$ cat config.mk
export PLATFORM = asap7
export DESIGN_NAME = serial_adder_ctrl
export DESIGN_NICKNAME = d
export VERILOG_FILES = /design/src/rtl/serial_adder_ctrl.sv
export SDC_FILE = /design/constraint.sdc
export NUM_CORES = 1
export LEC_CHECK = 0
export BUFFER_PORTS_ARGS = -buffer_cell BUFx2_ASAP7_75t_R
export CAP_MARGIN = 20
export CORE_MARGIN = 2.5
export CORE_UTILIZATION = 40
export CORNER = BC
export CTS_CLUSTER_DIAMETER = 40
export DETAILED_ROUTE_END_ITERATION = 7
export PLACE_DENSITY = 0.58
export RECOVER_POWER = 50
export SLEW_MARGIN = 20
export SYNTH_ARGS = -nofsm -noshare
export SYNTH_HDL_FRONTEND = slang
export SYNTH_SLANG_ARGS = --single-unit
$ cat constraint.sdc
# times in ps, capacitances in fF
create_clock -name clk -period 280 [get_ports clk]
set_clock_uncertainty 20 [all_clocks]
set_input_delay 70 -clock clk [delete_from_list [all_inputs] [get_ports clk]]
set_output_delay 70 -clock clk [all_outputs]
set_load 2 [all_outputs]
$ cat src/rtl/serial_adder_ctrl.sv
// Bit-serial adder: one full_adder cell time-shared over WIDTH clocks, LSB first.
// Ports:
//   clk, rst_n      - rising-edge clock, async active-low reset
//   start           - request; accepted only in IDLE
//   a, b, cin       - operands, captured on the accepted start edge
//   busy            - high while bits are being processed
//   done            - one-cycle completion strobe
//   sum, cout       - registered result of the last completed add

// 1-bit full adder cell.
module full_adder (
  input  logic a,
  input  logic b,
  input  logic ci,
  output logic s,
  output logic co
);
  assign s  = a ^ b ^ ci;
  assign co = (a & b) | (ci & (a ^ b));
endmodule

module serial_adder_ctrl #(
  parameter int unsigned WIDTH = 8
) (
  input  logic             clk,
  input  logic             rst_n,
  input  logic             start,
  input  logic [WIDTH-1:0] a,
  input  logic [WIDTH-1:0] b,
  input  logic             cin,
  output logic             busy,
  output logic             done,
  output logic [WIDTH-1:0] sum,
  output logic             cout
);

  localparam int unsigned CW = (WIDTH > 1) ? $clog2(WIDTH) : 1;

  typedef enum logic [1:0] {IDLE, RUN, DONE} state_t;

  state_t           state_q, state_d;
  logic [WIDTH-1:0] a_sh_q, a_sh_d;
  logic [WIDTH-1:0] b_sh_q, b_sh_d;
  logic [WIDTH-1:0] sum_sh_q, sum_sh_d;
  logic             carry_q, carry_d;
  logic [CW-1:0]    cnt_q, cnt_d;
  logic             busy_d, done_d, cout_d;
  logic [WIDTH-1:0] sum_d;
  logic             fa_s, fa_co;

  // Single shared adder cell fed from the operand LSBs and the carry flop.
  full_adder u_fa (
    .a  (a_sh_q[0]),
    .b  (b_sh_q[0]),
    .ci (carry_q),
    .s  (fa_s),
    .co (fa_co)
  );

  // State and datapath registers.
  always_ff @(posedge clk or negedge rst_n) begin
    if (!rst_n) begin
      state_q  <= IDLE;
      a_sh_q   <= '0;
      b_sh_q   <= '0;
      sum_sh_q <= '0;
      carry_q  <= 1'b0;
      cnt_q    <= '0;
      busy     <= 1'b0;
      done     <= 1'b0;
      sum      <= '0;
      cout     <= 1'b0;
    end else begin
      state_q  <= state_d;
      a_sh_q   <= a_sh_d;
      b_sh_q   <= b_sh_d;
      sum_sh_q <= sum_sh_d;
      carry_q  <= carry_d;
      cnt_q    <= cnt_d;
      busy     <= busy_d;
      done     <= done_d;
      sum      <= sum_d;
      cout     <= cout_d;
    end
  end

  // Next-state and next-output logic.
  always_comb begin
    state_d  = state_q;
    a_sh_d   = a_sh_q;
    b_sh_d   = b_sh_q;
    sum_sh_d = sum_sh_q;
    carry_d  = carry_q;
    cnt_d    = cnt_q;
    busy_d   = busy;
    done_d   = 1'b0;
    sum_d    = sum;
    cout_d   = cout;

    case (state_q)
      IDLE: begin
        if (start) begin
          a_sh_d   = a;
          b_sh_d   = b;
          sum_sh_d = '0;
          carry_d  = cin;
          cnt_d    = '0;
          busy_d   = 1'b1;
          state_d  = RUN;
        end
      end
      RUN: begin
        a_sh_d   = a_sh_q >> 1;
        b_sh_d   = b_sh_q >> 1;
        // New sum bit enters at the MSB; after WIDTH shifts bit 0 lands at position 0.
        sum_sh_d = (sum_sh_q >> 1) | (WIDTH'(fa_s) << (WIDTH - 1));
        carry_d  = fa_co;
        cnt_d    = cnt_q + CW'(1);
        if (cnt_q == CW'(WIDTH - 1)) begin
          cnt_d   = '0;
          sum_d   = sum_sh_d;
          cout_d  = fa_co;
          busy_d  = 1'b0;
          done_d  = 1'b1;
          state_d = DONE;
        end
      end
      DONE: begin
        state_d = IDLE;
      end
      default: begin
        state_d = IDLE;
      end
    endcase
  end

endmodule

==> results_dict.tcl <==
set metrics [dict create \
    row_count 30 \
    p_per_area_mw_per_mm2 32000 \
    cts_max_path_buffers 2 \
    hold_depth 2 \
    grt_pass1_wl_um 833 \
    start_util_pct 41.5 \
    synth_top_area_cell "DFFASRHQNx1" \
    crit_path_end_kind "flop" \
    syn-cell-area_sq_um 28.0 \
    timing.rr.start "state_q[0]$_DFFE_PN0P_" \
    r2r_end "cout$_DFFE_PN0P_" \
    cts_buffers 5 \
    hold_end "b_sh_q[7]$_DFFE_PN0P_" \
    htreeDepth 2 \
    hold_viol 0 \
    relSlewSlack_pct 58.5 \
    synth_cell_type_count 25 \
    vias 1798 \
    instances_no_fill 308 \
    root_buffer "BUFx2" \
    routed_wl_um 514 \
    combinationalPowerShare_pct 47.5 \
    areaGrowthSynthToFinish_pct 19.1 \
    synthArstFlopShare_pct 100 \
    crit_chain "BUFx2 > OR4x1 > OR2x6 > INVx8 > OA21x2" \
    hpwl_um 363 \
    clockPowerShare_pct 11.1 \
    cts_tree "done" \
    cp_max_fo 19 \
    ys_warn_count 1 \
    switchingPower_w 0.000408 \
    dieHeight_um 13.4 \
    rr_worst_depth 5 \
    multi_input_area_sq_um 9.89 \
    final_area_sq_um 33.3 \
    yosysTopAreaCellShare_pct 54.2 \
    synthCells 179 \
    finalCritPeriodShare_pct 76.9 \
    seqPwrFrac_pct 41.4 \
    synth.most_common_cell "DFFASRHQNx1" \
    nets 268 \
    core-area_sq_um 67.4 \
    ys_seq_area_share_pct 54.2 \
    syn_avg_cell_area_sq_um 0.156 \
    crit_path_start_kind "flop" \
    outcome "complete, no violations" \
    drc 0 \
    grt_use_total_pct 3.60 \
    vias_per_cell 5.84 \
    path_class "flop to flop" \
    die_area_sq_um 179 \
    total_power_w 0.00107 \
    p_sw_share_pct 38.3 \
    cpMaxStageDelayCell "DFFASRHQNx1" \
    clk_pin_slew_ps 27 \
    cp.required_ps 286 \
    synthTopCellsByCount "40 x DFFASRHQNx1, 33 x INVx1, 14 x AOI21x1, 14 x OA211x2, 14 x OR3x1" \
    seqCellArea_sq_um 15.2 \
    dp.cells 300 \
    ant_nets 0 \
    max_stage_delay_ps 52 \
    hp-class "primary input to flop" \
    maxSlewViolCount 0 \
    worstSkewPairLatency_ps 39 \
    ys_ff_latch 40 \
    overflow 0 \
    fillers 390 \
    crit_arrival_ps 221 \
    crit_start "state_q[0]$_DFFE_PN0P_" \
    fmax_ghz 4.64 \
    first_global_vias 1638 \
    fin_setup_tns_ps 0 \
    hp-start "b[7]" \
    clkSinkCount 40 \
    die_w_um 13.4 \
    synth-main-ff-cell "DFFASRHQNx1" \
    gp_congestion 0.502 \
    num_antenna_cells 0 \
    min_period_ps 215 \
    cts_hold_buf 0 \
    tightest_slew_ps 133 \
    grt_max_degree 41 \
    first_pass_iters 3 \
    avgRoutedWirePerCell_um 1.67 \
    rrSetupSlack_ps 65 \
    post_cts_resized 0 \
    drv_cap 0 \
    setup_violations 0 \
    drive_gt1_share_pct 29.0 \
    ir_drop_v 0.00612 \
    port-buffer-count 30 \
    drtIter0Drc 73 \
    rsz0062_at_grt "false" \
    yosys-top-cells-area "DFFASRHQNx1 54%, AOI21x1 5.8%, OA211x2 5.8%" \
    leakagePower_nw 13.7 \
    postPlaceCellArea_sq_um 32.6 \
    internal_power_w 0.000658 \
    cts_setup_buffers 0 \
    io_pins 31 \
]
==> through the flow <==
step / setup slack (ps) / hold WS (ps) / utilization [%]
finish: 64.7 / 19.2 / 49.5
global route: 60.9 / 17.2 / 49.5
CTS: 73.4 / 18.5 / 49.5
detailed placement: 58.0 / 19.1 / 48.5
global placement: 58.9 / 18.3 / 48.5
floorplan: 101 / 17.2 / -
==> power groups by stage <==
stage	Clock (W)	Sequential [W]	Combinational (W)
finish	0.000118	0.000441	0.000507
global route	0.000126	0.000448	0.000536
CTS	0.000121	0.000442	0.000512
detailed placement	0	0.000448	0.000511
global placement	0	0.000448	0.000506
floorplan	0	0.000431	0.000470
==> per-layer routing <==
layer / up-vias / global-route usage (%) / wire length, um
M6: 0 / 0 / 0
M4: 17 / 2.24 / 60
M3: 93 / 6.39 / 237
M5: 0 / 1.22 / 19
M1: 684 / - / -
M7: - / 0 / 0
M2: 1004 / 7.88 / 197
==> placed cells by master (no fill, tap or decap), drive strengths merged <==
cell and instances:
NOR2 2, DFFASRHQN 40, OA21 12, OR4 2, OAI21 4, NAND2 10, FA 1, INV 36
AND2 2, OR3 14, AO22 2, OAI22 7, BUF 40, AND3 2, TIEHI 40, AOI21 14
OR2 1, AO21 5, OA211 14
==> worst max path at each step <==
stage,endpoint,slack [ps]
2_1_floorplan,cout$_DFFE_PN0P_,101
3_3_place_gp,a_sh_q[4]$_DFFE_PN0P_,59
3_5_place_dp,a_sh_q[0]$_DFFE_PN0P_,58
4_1_cts,cout$_DFFE_PN0P_,73
5_1_grt,cout$_DFFE_PN0P_,61
6_report,cout$_DFFE_PN0P_,65
==> cell families after synthesis <==
kind of cell             Yosys count  synth area share [%]
adder cells (fa/ha/maj)            1                 0.730
AO/OA/AOI/OAI                     58                  23.9
flip-flops                        40                  54.2
buffers and inverters             46                  10.3
AND/OR/NAND/NOR                   33                  10.7
other                              1                 0.156
==> state kept, by name (all words and copies together) (netlist names) <==
register / cells
state_q: 2
cout: 1
carry_q: 1
sum: 8
a_sh_q: 8
busy: 1
done: 1
sum_sh_q: 7
b_sh_q: 8
cnt_q: 3
==> layout make-up <==
type                            count  area share [%]
Clock buffer                        8            2.06
Inverter                           36            5.21
Multi-Input combinational cell     92            29.7
Sequential cell                    40            45.5
Tap cell                           60            5.25
Tie cell                           40            5.25
Timing Repair Buffer               32            7.05
==> critical path, delay by kind of cell, from the launching register on <==
family	cells	cell delay, ps
simple gates	2	59
flops	1	52
buf+inv	2	46
compound gates	1	19
Power figures use the tool's default switching activity.
